## src/rtl/hash_pkg.sv

```systemverilog
// hash_pkg: shared types and helpers for the parametrised byte hash core.
//   hash_state_e - controller state encoding
//   SBOX_TABLE   - AES forward S-box
//   sbox()       - table lookup
//   rotl8()      - 8-bit rotate-left by 0..7
//   LEN_BYTES    - number of big-endian length bytes absorbed at finalisation
package hash_pkg;

    typedef enum logic [2:0] {
        ST_IDLE   = 3'd0,
        ST_INIT   = 3'd1,
        ST_ABSORB = 3'd2,
        ST_ROUND  = 3'd3,
        ST_FINAL  = 3'd4,
        ST_DONE   = 3'd5
    } hash_state_e;

    localparam int LEN_BYTES = 8;

    localparam logic [7:0] SBOX_TABLE [256] = '{
        8'h63, 8'h7c, 8'h77, 8'h7b, 8'hf2, 8'h6b, 8'h6f, 8'hc5, 8'h30, 8'h01, 8'h67, 8'h2b, 8'hfe, 8'hd7, 8'hab, 8'h76,
        8'hca, 8'h82, 8'hc9, 8'h7d, 8'hfa, 8'h59, 8'h47, 8'hf0, 8'had, 8'hd4, 8'ha2, 8'haf, 8'h9c, 8'ha4, 8'h72, 8'hc0,
        8'hb7, 8'hfd, 8'h93, 8'h26, 8'h36, 8'h3f, 8'hf7, 8'hcc, 8'h34, 8'ha5, 8'he5, 8'hf1, 8'h71, 8'hd8, 8'h31, 8'h15,
        8'h04, 8'hc7, 8'h23, 8'hc3, 8'h18, 8'h96, 8'h05, 8'h9a, 8'h07, 8'h12, 8'h80, 8'he2, 8'heb, 8'h27, 8'hb2, 8'h75,
        8'h09, 8'h83, 8'h2c, 8'h1a, 8'h1b, 8'h6e, 8'h5a, 8'ha0, 8'h52, 8'h3b, 8'hd6, 8'hb3, 8'h29, 8'he3, 8'h2f, 8'h84,
        8'h53, 8'hd1, 8'h00, 8'hed, 8'h20, 8'hfc, 8'hb1, 8'h5b, 8'h6a, 8'hcb, 8'hbe, 8'h39, 8'h4a, 8'h4c, 8'h58, 8'hcf,
        8'hd0, 8'hef, 8'haa, 8'hfb, 8'h43, 8'h4d, 8'h33, 8'h85, 8'h45, 8'hf9, 8'h02, 8'h7f, 8'h50, 8'h3c, 8'h9f, 8'ha8,
        8'h51, 8'ha3, 8'h40, 8'h8f, 8'h92, 8'h9d, 8'h38, 8'hf5, 8'hbc, 8'hb6, 8'hda, 8'h21, 8'h10, 8'hff, 8'hf3, 8'hd2,
        8'hcd, 8'h0c, 8'h13, 8'hec, 8'h5f, 8'h97, 8'h44, 8'h17, 8'hc4, 8'ha7, 8'h7e, 8'h3d, 8'h64, 8'h5d, 8'h19, 8'h73,
        8'h60, 8'h81, 8'h4f, 8'hdc, 8'h22, 8'h2a, 8'h90, 8'h88, 8'h46, 8'hee, 8'hb8, 8'h14, 8'hde, 8'h5e, 8'h0b, 8'hdb,
        8'he0, 8'h32, 8'h3a, 8'h0a, 8'h49, 8'h06, 8'h24, 8'h5c, 8'hc2, 8'hd3, 8'hac, 8'h62, 8'h91, 8'h95, 8'he4, 8'h79,
        8'he7, 8'hc8, 8'h37, 8'h6d, 8'h8d, 8'hd5, 8'h4e, 8'ha9, 8'h6c, 8'h56, 8'hf4, 8'hea, 8'h65, 8'h7a, 8'hae, 8'h08,
        8'hba, 8'h78, 8'h25, 8'h2e, 8'h1c, 8'ha6, 8'hb4, 8'hc6, 8'he8, 8'hdd, 8'h74, 8'h1f, 8'h4b, 8'hbd, 8'h8b, 8'h8a,
        8'h70, 8'h3e, 8'hb5, 8'h66, 8'h48, 8'h03, 8'hf6, 8'h0e, 8'h61, 8'h35, 8'h57, 8'hb9, 8'h86, 8'hc1, 8'h1d, 8'h9e,
        8'he1, 8'hf8, 8'h98, 8'h11, 8'h69, 8'hd9, 8'h8e, 8'h94, 8'h9b, 8'h1e, 8'h87, 8'he9, 8'hce, 8'h55, 8'h28, 8'hdf,
        8'h8c, 8'ha1, 8'h89, 8'h0d, 8'hbf, 8'he6, 8'h42, 8'h68, 8'h41, 8'h99, 8'h2d, 8'h0f, 8'hb0, 8'h54, 8'hbb, 8'h16
    };

    function automatic logic [7:0] sbox(input logic [7:0] x);
        return SBOX_TABLE[x];
    endfunction

    // Rotate via a doubled byte so a zero shift needs no special case.
    function automatic logic [7:0] rotl8(input logic [7:0] b, input logic [2:0] s);
        logic [15:0] t;
        t = {b, b} << s;
        return t[15:8];
    endfunction

endpackage

```

## src/rtl/aes_sbox_lut.sv

```systemverilog
// aes_sbox_lut: 8-bit combinational AES forward S-box.
//   x_i  in  8  S-box input
//   y_o  out 8  S-box output
module aes_sbox_lut
    import hash_pkg::*;
(
    input  logic [7:0] x_i,
    output logic [7:0] y_o
);

    assign y_o = sbox(x_i);

endmodule

```

## src/rtl/hash_core_param.sv

```systemverilog
// hash_core_param: parametrised byte-stream hash.
// Absorbs bytes over a valid/ready handshake; each byte drives one S-box round
// of DIGEST_BYTES sequential state updates. Finalises with the 64-bit
// big-endian byte count and holds the digest until acknowledged.
//   clk, reset_n       clock, async active-low reset
//   start_i            begin/restart a message (any state)
//   in_valid_i/in_data_i/in_last_i  byte stream, in_ready_o high in ABSORB
//   finish_i           end message without a byte (ABSORB, in_valid_i=0)
//   busy_o             INIT/ROUND/FINAL
//   digest_o           H[k] in [8k+7:8k], zero unless digest_valid_o
//   digest_valid_o     DONE; digest_ack_i returns to IDLE
module hash_core_param
    import hash_pkg::*;
#(
    parameter int         DIGEST_BYTES = 8,
    parameter logic [7:0] IV_BYTE      = 8'h00
) (
    input  logic                      clk,
    input  logic                      reset_n,
    input  logic                      start_i,
    input  logic                      in_valid_i,
    input  logic [7:0]                in_data_i,
    input  logic                      in_last_i,
    input  logic                      finish_i,
    output logic                      in_ready_o,
    output logic                      busy_o,
    output logic [8*DIGEST_BYTES-1:0] digest_o,
    output logic                      digest_valid_o,
    input  logic                      digest_ack_i
);

    localparam int             SW        = (DIGEST_BYTES > 1) ? $clog2(DIGEST_BYTES) : 1;
    localparam logic [SW-1:0]  LAST_STEP = SW'(DIGEST_BYTES - 1);
    localparam logic [2:0]     LAST_K    = 3'(LEN_BYTES - 1);

    hash_state_e                   state_q, state_d;
    logic [DIGEST_BYTES-1:0][7:0]  h_q, h_d;
    logic [63:0]                   len_q, len_d;
    logic [7:0]                    b_q, b_d;
    logic                          last_q, last_d;
    logic [SW-1:0]                 step_q, step_d;
    logic [2:0]                    k_q, k_d;

    logic                          step_last;
    logic [SW-1:0]                 nbr_idx;
    logic [7:0]                    len_byte;
    logic [7:0]                    msg_byte;
    logic [2:0]                    rot_amt;
    logic [7:0]                    sbox_in, sbox_out;

    // Shared round datapath. The neighbour index wraps so the final step
    // reads the H[0] already rewritten by step 0 of the same round.
    assign step_last = (step_q == LAST_STEP);
    assign nbr_idx   = step_last ? '0 : step_q + 1'b1;
    // len is frozen throughout FINAL, so it doubles as the count snapshot.
    assign len_byte  = len_q[{LAST_K - k_q, 3'b000} +: 8];
    assign msg_byte  = (state_q == ST_FINAL) ? len_byte : b_q;
    assign rot_amt   = 3'(step_q);
    assign sbox_in   = h_q[nbr_idx] ^ rotl8(msg_byte, rot_amt);

    aes_sbox_lut u_sbox (
        .x_i (sbox_in),
        .y_o (sbox_out)
    );

    always_ff @(posedge clk or negedge reset_n) begin
        if (!reset_n) begin
            state_q <= ST_IDLE;
            h_q     <= '0;
            len_q   <= '0;
            b_q     <= '0;
            last_q  <= 1'b0;
            step_q  <= '0;
            k_q     <= '0;
        end else begin
            state_q <= state_d;
            h_q     <= h_d;
            len_q   <= len_d;
            b_q     <= b_d;
            last_q  <= last_d;
            step_q  <= step_d;
            k_q     <= k_d;
        end
    end

    always_comb begin
        state_d = state_q;
        h_d     = h_q;
        len_d   = len_q;
        b_d     = b_q;
        last_d  = last_q;
        step_d  = step_q;
        k_d     = k_q;

        case (state_q)
            ST_IDLE: state_d = ST_IDLE;
            ST_INIT: begin
                h_d     = {DIGEST_BYTES{IV_BYTE}};
                len_d   = '0;
                step_d  = '0;
                k_d     = '0;
                state_d = ST_ABSORB;
            end
            ST_ABSORB: begin
                // A byte takes precedence over a simultaneous finish.
                if (in_valid_i) begin
                    b_d     = in_data_i;
                    last_d  = in_last_i;
                    len_d   = len_q + 64'd1;
                    step_d  = '0;
                    state_d = ST_ROUND;
                end else if (finish_i) begin
                    step_d  = '0;
                    k_d     = '0;
                    state_d = ST_FINAL;
                end
            end
            ST_ROUND: begin
                h_d[step_q] = sbox_out;
                step_d      = nbr_idx;
                if (step_last) begin
                    k_d     = '0;
                    state_d = last_q ? ST_FINAL : ST_ABSORB;
                end
            end
            ST_FINAL: begin
                h_d[step_q] = sbox_out;
                step_d      = nbr_idx;
                if (step_last) begin
                    k_d = k_q + 3'd1;
                    if (k_q == LAST_K) state_d = ST_DONE;
                end
            end
            ST_DONE: begin
                if (digest_ack_i) state_d = ST_IDLE;
            end
            default: state_d = ST_IDLE;
        endcase

        // Restart wins everywhere; INIT reloads all message state, so any
        // half-finished round is simply dropped.
        if (start_i) state_d = ST_INIT;
    end

    // Outputs decode registered state only.
    assign in_ready_o     = (state_q == ST_ABSORB);
    assign busy_o         = (state_q == ST_INIT) || (state_q == ST_ROUND) || (state_q == ST_FINAL);
    assign digest_valid_o = (state_q == ST_DONE);
    assign digest_o       = (state_q == ST_DONE) ? h_q : '0;

endmodule

```

## config.mk

```make
export PLATFORM = asap7
export DESIGN_NAME = hash_core_param
export DESIGN_NICKNAME = d
export VERILOG_FILES = /design/src/rtl/hash_pkg.sv /design/src/rtl/aes_sbox_lut.sv /design/src/rtl/hash_core_param.sv
export SDC_FILE = /design/constraint.sdc
export NUM_CORES = 1
export LEC_CHECK = 0
export BUFFER_PORTS_ARGS = -buffer_cell BUFx2_ASAP7_75t_R
export CAP_MARGIN = 20
export CORE_ASPECT_RATIO = 1.4
export CORE_MARGIN = 1.2
export CORE_UTILIZATION = 35
export CORNER = WC
export DETAILED_ROUTE_END_ITERATION = 6
export GPL_TIMING_DRIVEN = 0
export PLACE_DENSITY = 0.57
export SLEW_MARGIN = 20
export SYNTH_ARGS = -nofsm -noshare
export SYNTH_HDL_FRONTEND = slang
export SYNTH_SLANG_ARGS = --single-unit
export TNS_END_PERCENT = 5
```

## constraint.sdc

```tcl
# times in ps, capacitances in fF
create_clock -name clk -period 1230 [get_ports clk]
set_input_delay 184.5 -clock clk [delete_from_list [all_inputs] [get_ports clk]]
set_output_delay 184.5 -clock clk [all_outputs]
set_load 10 [all_outputs]
```

==> flow_summary_export.csv, run 1 <==
group,metric,value,unit
drt,vias_per_cell,9.37,
drt,num_vias,21647,
worst_setup_path,reg2reg_setup_slack,117,ps
global_route,grt_max_degree,46,
clock_network,ctsHoldBuffers,0,
sta,fmax,899,MHz
global_route,grt_first_pass_wirelength,12400,µm
worst_setup_path,slowest_stage,"DFFASRHQNx1",
layout,diodes,0,
synth,yosysSeqAreaShare,24.6,%
layout,nFillCells,3266,
floorplanning,num_io_pins,82,
sta,tightest_slew,190,ps
run_status,status,"complete, no violations",
floorplanning,fp-row-count,110,
floorplanning,die_w,23.8,µm
worst_setup_path,reg2reg_depth,16,
drt,finalWirelength,8970,µm
clock_network,cts_made_buffers,17,
drt,drt_first_pass_iters,5,
synth,synth_area_leader_cell,"DFFASRHQNx1",
synth,ys_ff_latch,146,
clock_network,cts-resized-gates,0,
synth,netlist_area,225,µm²
placement,gp_congestion,0.802,
worst_setup_path,cp-end-kind,"flop",
global_route,grt_usage,13.5,%
global_route,grt_pass1_vias,18556,
synth,synth_most_common_cell,"AO21x1",
clock_network,htreeDepth,4,
synth,syn_area_per_cell,0.123,µm²
floorplanning,die_area,773,µm²
worst_setup_path,crit_required,1320,ps
floorplanning,core,635,µm²
synth,synth_top_area_share,24.6,%
sta,finalHoldViolCount,0,
layout,finalInstanceArea,254,µm²
sta,skew,17.7,ps
layout,drive_above_1_share,34.4,%
sta,fin_crit_sh,90.5,%
synth,synth_commonest_cells,"208 x AO21x1, 162 x BUFx2, 146 x DFFASRHQNx1, 144 x AND2x2, 132 x AND3x1",
min_path,hp-class,"input pin to asynchronous set/reset pin",
worst_setup_path,r2r_start,"k_q[1]",
drt,route.detailed.drc,0,
synth,synthFlopType,"DFFASRHQNx1",
synth,synth_area_leaders,"DFFASRHQNx1 25%, AO21x1 8.1%, AND2x2 5.6%, BUFx2 5.2%, AND3x1 5.1%",
clock_network,clockBufferDepth,2,
synth,yosys_warnings,1,
synth,async_flop_share,100,%
worst_setup_path,reg2reg_to,"h_q[48]",
clock_network,root_buffer,"BUFx8",
clock_network,cts.sinks,146,
layout,syn_to_final_growth,12.6,%
layout,nNetsFinal,2093,
layout,seqCellArea,55.3,µm²
layout,multi_input_area,153,µm²
clock_network,cts_setup_buffers,0,
drt,antenna_left,0,
sta,finalSetupViolCount,0,
worst_setup_path,arrival,1203,ps
placement,io_buffers,81,
clock_network,clk_latency,127,ps
sta,final.setup.tns,0,ps
drt,wl_per_cell,3.88,µm
sta,rsz0062_at_grt,"no",
synth,syn_inst,1830,
floorplanning,die_y,32.4,µm
worst_setup_path,crit_path_max_fanout,10,
placement,dp_hpwl,6970,µm
worst_setup_path,critical_path_class,"flop to flop",
placement,dpl-instance-area,245,µm²
floorplanning,initial_core_util,35.5,%
sta,max_slew_margin,40.6,%
global_route,gr-total-overflow,0,
worst_setup_path,crit_path_cell_trace,"INVx2, BUFx2, AO21x1, AO22x1, OA31x2, XNOR2x2, AO221x1, OAI22x1, BUFx3, BUFx2, NAND2x1, AO22x1, AO222x2, AND2x2, OAI22x1, AO211x2",
sta,slew_viol_final,0,
drt,drt_iter0_drc,712,
run,maxCapViolations,0,
worst_setup_path,critPathMaxStageDelay,130,ps
clock_network,cts_tree,"built",
sta,min_period,1113,ps
clock_network,clk_pin_slew,21,ps
synth,netlist-cell-type-count,51,
worst_setup_path,worstSetupStartpointType,"flop",
-- state kept, by name, indices dropped and copies added (netlist names) --
name     cells
last_q       1
h_q         64
b_q          8
state_q      3
rot_amt      3
len_q       64
k_q          3
-- cell usage in the layout (no fill, tap or decap), types with 6 or more instances in the layout --
cell type	n
BUFx2	242
AO21x1	208
DFFASRHQNx1	146
TIEHIx1	146
AND2x2	144
AND3x1	132
NOR2x1	110
NAND2x1	102
OR3x1	99
INVx1	86
OA21x2	81
AO221x1	51
OA211x2	45
AO32x1	44
OR4x1	42
AO22x1	40
OAI21x1	32
OR2x2	31
AOI22x1	27
OA31x2	21
AND4x1	21
AOI211x1	19
OR5x1	19
XOR2x2	18
AO31x2	17
XNOR2x2	17
BUFx16f	17
BUFx3	13
AOI21x1	13
AOI221x1	11
AO211x2	10
OAI22x1	9
AO222x2	9
OA22x2	7
NOR3x1	6
-- metrics by stage --
step	setup slack (ps)	cells	util, %	hold slack [ps]
after detailed placement	148	2279	38.6	110
after global placement	142	2276	38.4	107
final	117	2311	40.0	64.5
after global routing	104	2311	40.0	61.6
after CTS	139	2311	40.0	60.3
after floorplan	273	1975	-	92.2
-- layer usage --
metal	part of all wire (%)	track usage, %	wire length [µm]
M7	0.57	0.613	51
M6	0.39	0.0243	35
M5	8.7	7.03	779
M4	12	3.74	1050
M3	51	29.6	4600
M2	27	24.9	2460
-- critical path, delay by kind of cell, from the launching register on --
family | cells | cell delay [ps]
buffers and inverters | 4 | 251
AOI/OAI and AO/OA | 9 | 548
and+or+nand+nor | 2 | 75
xor gates and xnor gates | 1 | 60
DFF | 1 | 130
-- final cells by class --
class	instances	area share, %
Buffer	178	5.25
Clock buffer	20	2.31
Clock inverter	12	1.01
Inverter	90	1.59
Multi-Input combinational cell	1415	60.2
Sequential cell	146	21.8
Tap cell	220	2.53
Tie cell	146	2.52
Timing Repair Buffer	84	2.84
-- worst max path at each step --
stage	slack [ps]	to	cells past startpoint	start
2_1_floorplan	273	len_q[52]	14	in_valid_i
3_3_place_gp	142	h_q[48]	16	k_q[1]
3_5_place_dp	148	h_q[48]	16	k_q[1]
4_1_cts	139	h_q[48]	16	k_q[1]
5_1_grt	104	h_q[48]	16	k_q[1]
6_report	117	h_q[48]	16	k_q[1]
-- cell families (layout without fill, tap and decap cells) --
| logic type | count (synthesis) | count (layout) | share of synthesized area (%) |
|---|---|---|---|
| simple gates | 720 | 720 | 29.1 |
| compound gates | 658 | 658 | 36.1 |
| buf+inv | 268 | 384 | 7.70 |
| flops | 146 | 146 | 24.6 |
| xor+xnor | 35 | 35 | 2.49 |
| fa+ha+maj | 2 | 2 | 0.116 |
| other cells | 1 | 146 | 0.0194 |
Power of run 1 is left out: the tool's default activity adds up to more than one toggle a clock period on the data nets, which glitch-free logic cannot reach.
==> inputs of run 2 (changes only) <==
- CORE_ASPECT_RATIO: 1.4 -> 0.6
==> flow_summary_export.csv, run 2 (same netlist as run 1, synthesis figures left out) <==
group,metric,value,unit
floorplanning,die_area,776,µm²
floorplanning,die_y,22.1,µm
worst_setup_path,cp-end-kind,"flop",
global_route,grt_usage,14.0,%
placement,place_inst,2240,
layout,reg_top3,"h_q (64), len_q (64), b_q (8)",
sta,min_period,1174,ps
placement,post-place-ws,116,ps
worst_setup_path,slowest_stage,"DFFASRHQNx1",
clock_network,clk_pin_slew,22,ps
global_route,grt_pass1_vias,18432,
drt,vias_per_cell,10.0,
clock_network,cts-resized-gates,0,
layout,final_common_cell,"BUFx2",
worst_setup_path,crit_end,"h_q[54]",
sta,fin_crit_sh,95.5,%
worst_setup_path,worstSetupStartpointType,"flop",
clock_network,cts_setup_buffers,0,
drt,num_vias,22751,
drt,finalWirelength,9430,µm
worst_setup_path,reg2reg_to,"h_q[54]",
global_route,gr-usage-m2,34.1,%
run_status,status,"complete, no violations",
worst_setup_path,crit_path_cell_trace,"INVx2, BUFx2, AO21x1, AO22x1, OA31x2, XNOR2x2, AO221x1, OAI22x1, BUFx3, BUFx2, NAND2x1, AO221x1, AO221x1, AOI211x1, AO221x1",
min_path,hp-class,"input pin to asynchronous set/reset pin",
clock_network,cts_made_buffers,17,
global_route,grt_max_degree,47,
clock_network,ctsHoldBuffers,0,
worst_setup_path,critical_path_class,"flop to flop",
floorplanning,initial_core_util,35.5,%
clock_network,clockBufferDepth,2,
sta,slew_viol_final,0,
worst_setup_path,worst-path-stages,15,
placement,gp_congestion,0.763,
floorplanning,die_w,35.2,µm
global_route,grt_busiest_layer,"M2",
sta,worst_slack,55.6,ps
placement,io_buffers,81,
placement,dpl-instance-area,244,µm²
floorplanning,fp-row-count,72,
sta,final.setup.tns,0,ps
worst_setup_path,crit_path_max_fanout,10,
layout,stdcell_count,2272,
layout,final_cell_mix,"244 x BUFx2, 208 x AO21x1, 146 x DFFASRHQNx1, 146 x TIEHIx1, 144 x AND2x2",
run,maxCapViolations,0,
global_route,use_m3,20.9,%
worst_setup_path,path_buf_inv,4,
global_route,grt_use_m4,12.2,%
worst_setup_path,cpMostUsedCell,"AO221x1",
layout,drive_above_1_share,34.4,%
layout,nNetsFinal,2093,
worst_setup_path,cp_top_family,"compound AO/OA/AOI/OAI gates",
drt,route.detailed.drc,0,
layout,syn_to_final_growth,11.5,%
drt,antenna_left,0,
worst_setup_path,arrival,1254,ps
clock_network,cts_tree,"built",
global_route,grt_first_pass_wirelength,12800,µm
drt,drt_iter0_drc,714,
layout,diodes,0,
worst_setup_path,critPathMaxStageDelay,144,ps
floorplanning,core,635,µm²
clock_network,cts.sinks,146,
sta,fmax,851,MHz
layout,finalInstanceArea,251,µm²
clock_network,htreeDepth,4,
drt,wl_per_cell,4.15,µm
worst_setup_path,reg2reg_setup_slack,56,ps
sta,tightest_slew,183,ps
global_route,gr-total-overflow,0,
sta,max_slew_margin,42.8,%
placement,dp_hpwl,7250,µm
clock_network,clk_latency,122,ps
worst_setup_path,crit_required,1309,ps
sta,finalHoldViolCount,0,
worst_setup_path,critPathLaunch,"k_q[1]",
sta,rsz0062_at_grt,"no",
floorplanning,num_io_pins,82,
drt,drt_first_pass_iters,5,
sta,skew,14.4,ps
sta,finalSetupViolCount,0,
worst_setup_path,r2r_start,"k_q[1]",
worst_setup_path,reg2reg_depth,15,
clock_network,root_buffer,"BUFx8",
## run 2: changes by cell type in the layout (fill, tap and decap cells not counted)
cell	change
CKINVDCx6p67	-2
CKINVDCx8	-1
BUFx2	+2
INVx4	+2
CKINVDCx5p33	-3
INVx5	-1
BUFx8	+2
INVx6	+2
BUFx10	-1
## run 2: worst min path at each step
stage | start | to | slack, ps | depth (start not counted)
global placement | len_q[60] | len_q[60] | 100 | 1
global route | reset_n | state_q[2] | 62 | 1
CTS | reset_n | h_q[57] | 60 | 1
detailed placement | len_q[60] | len_q[60] | 99 | 1
floorplan | len_q[60] | len_q[60] | 92 | 1
finish | reset_n | state_q[2] | 66 | 1
## run 2: routing by layer
metal / share of wire, % / wire, µm
M2: 35 / 3320
M3: 36 / 3440
M4: 24 / 2280
M5: 2.4 / 225
M6: 1.7 / 165
M7: 0.011 / 1
## run 2: worst register-to-register path, stage by stage, from the launching register on
cell	delay, ps
DFFASRHQNx1	144
INVx2	59
BUFx2	68
AO21x1	52
AO22x1	59
OA31x2	65
XNOR2x2	61
AO221x1	55
OAI22x1	81
BUFx3	83
BUFx2	73
NAND2x1	49
AO221x1	55
AO221x1	66
AOI211x1	96
AO221x1	68
## run 2: stage by stage
| stage | utilization (%) | hold slack [ps] |
|---|---|---|
| after detailed placement | 38.5 | 99.4 |
| after global placement | 38.3 | 100 |
| final | 39.6 | 66.1 |
| after global routing | 39.6 | 61.8 |
| after floorplan | - | 92.2 |
| after CTS | 39.6 | 60.5 |
## run 2: layout make-up
cell class | instances | area [µm²]
fill | 3237 | 384
multi-input combinational | 1415 | 153
sequential | 146 | 55.3
buffer | 178 | 13.3
timing repair buffer | 84 | 7.20
tie | 146 | 6.39
clock buffer | 23 | 6.15
tap | 181 | 5.28
inverter | 90 | 4.02
clock inverter | 9 | 0.889
Power of run 2 is left out for the same reason.
==> inputs of run 3 (changes only) <==
- CORE_MARGIN: 1.2 -> not set
- GPL_TIMING_DRIVEN: 0 -> not set
==> flow_summary_export.csv, run 3 (same netlist as run 1, synthesis figures left out) <==
group,metric,value,unit
run_status,status,"complete, no violations",
sta,finalHoldViolCount,0,
drt,route.detailed.drc,0,
drt,drt_first_pass_iters,4,
worst_setup_path,cp_top_family,"compound AO/OA/AOI/OAI gates",
drt,finalWirelength,8010,µm
floorplanning,fp-row-count,72,
sta,min_period,1101,ps
layout,diodes,0,
worst_setup_path,arrival,1185,ps
layout,reg_top3,"h_q (64), len_q (64), b_q (8)",
global_route,grt_pass1_vias,16954,
worst_setup_path,critical_path_class,"flop to flop",
sta,skew,11.6,ps
clock_network,htreeDepth,4,
drt,num_vias,20997,
sta,fin_crit_sh,89.5,%
worst_setup_path,crit_path_max_fanout,34,
clock_network,clk_latency,121,ps
global_route,grt_first_pass_wirelength,11200,µm
sta,max_slew_margin,16.2,%
run,maxCapViolations,0,
sta,worst_slack,129,ps
global_route,grt_max_degree,79,
worst_setup_path,crit_path_cell_trace,"BUFx2, AND2x2, AO21x1, AO22x1, OA31x2, OA211x2, OR4x1, AO221x2, BUFx5, AO221x1, OA211x2, OR5x1, OAI22x1, AO211x2",
sta,slew_viol_final,0,
sta,final.setup.tns,0,ps
drt,antenna_left,0,
floorplanning,die_area,753,µm²
floorplanning,die_y,21.7,µm
clock_network,cts_setup_buffers,0,
placement,io_buffers,81,
sta,finalSetupViolCount,0,
layout,syn_to_final_growth,7.74,%
floorplanning,num_io_pins,82,
drt,vias_per_cell,9.78,
placement,dpl-instance-area,235,µm²
drt,wl_per_cell,3.73,µm
worst_setup_path,worstSetupStartpointType,"flop",
floorplanning,core,636,µm²
sta,rsz0062_at_grt,"no",
sta,tightest_slew,268,ps
worst_setup_path,cp-end-kind,"flop",
worst_setup_path,slowest_stage,"AO221x2",
layout,drive_above_1_share,30.5,%
global_route,gr-total-overflow,0,
layout,final_common_cell,"AO21x1",
clock_network,cts.sinks,146,
worst_setup_path,crit_required,1314,ps
clock_network,cts-resized-gates,0,
placement,post-place-ws,162,ps
clock_network,clk_pin_slew,19,ps
drt,m3_length,3050,µm
placement,gp_congestion,0.668,
global_route,grt_usage,12.5,%
drt,drt_iter0_drc,726,
worst_setup_path,path_buf_inv,2,
sta,fmax,908,MHz
clock_network,ctsHoldBuffers,0,
clock_network,cts_tree,"built",
clock_network,cts_made_buffers,17,
placement,dp_hpwl,5890,µm
drt,wl_m4,1690,µm
layout,final_cell_mix,"208 x AO21x1, 146 x DFFASRHQNx1, 146 x TIEHIx1, 144 x AND2x2, 132 x AND3x1",
drt,drt-m2-wl,3080,µm
layout,nNetsFinal,1969,
clock_network,clockBufferDepth,2,
clock_network,root_buffer,"BUFx8",
layout,finalInstanceArea,243,µm²
worst_setup_path,cpMostUsedCell,"OA211x2",
floorplanning,initial_core_util,35.4,%
floorplanning,die_w,34.8,µm
worst_setup_path,critPathMaxStageDelay,110,ps
min_path,hp-class,"input pin to asynchronous set/reset pin",
==> run 3: changes by cell type in the layout (fill, tap and decap cells not counted), sizes merged <==
cell  before  now
BUF      285  161
==> run 3: metrics by stage <==
stage          utilization (%)  cells  hold slack [ps]
6_report                  38.2   2148             58.5
4_1_cts                   38.0   2144             90.9
2_1_floorplan                -   1975             92.2
3_5_place_dp              36.9   2112             99.0
3_3_place_gp              36.9   2110              100
5_1_grt                   38.2   2148             55.1
==> run 3: worst paths after layout <==
kind,end,from,slack (ps),cells past startpoint
setup / recovery,h_q[48],k_q[1],129,14
hold / removal,len_q[3],reset_n,59,1
setup reg to reg,h_q[48],k_q[1],129,14
hold reg to reg,len_q[60],len_q[60],100,1
max in group asynchronous,len_q[50],reset_n,1006,2
min in group clk,state_q[0],start_i,95,2
==> run 3: final cells by class <==
cell class,count,area [µm²]
fill,3140,393
inverter,90,4.05
multi-input combinational,1415,153
clock inverter,9,0.802
clock buffer,23,6.47
sequential,146,55.3
timing repair buffer,138,11.8
tap,181,5.28
tie,146,6.39
==> run 3: routing by layer <==
| layer | part of all wire, % | global-route usage, % |
|---|---|---|
| M7 | 0 | 0 |
| M6 | 0.99 | 0.788 |
| M5 | 1.4 | 1.10 |
| M4 | 21 | 8.22 |
| M3 | 38 | 19.1 |
| M2 | 38 | 32.9 |
Power of run 3 is left out for the same reason.
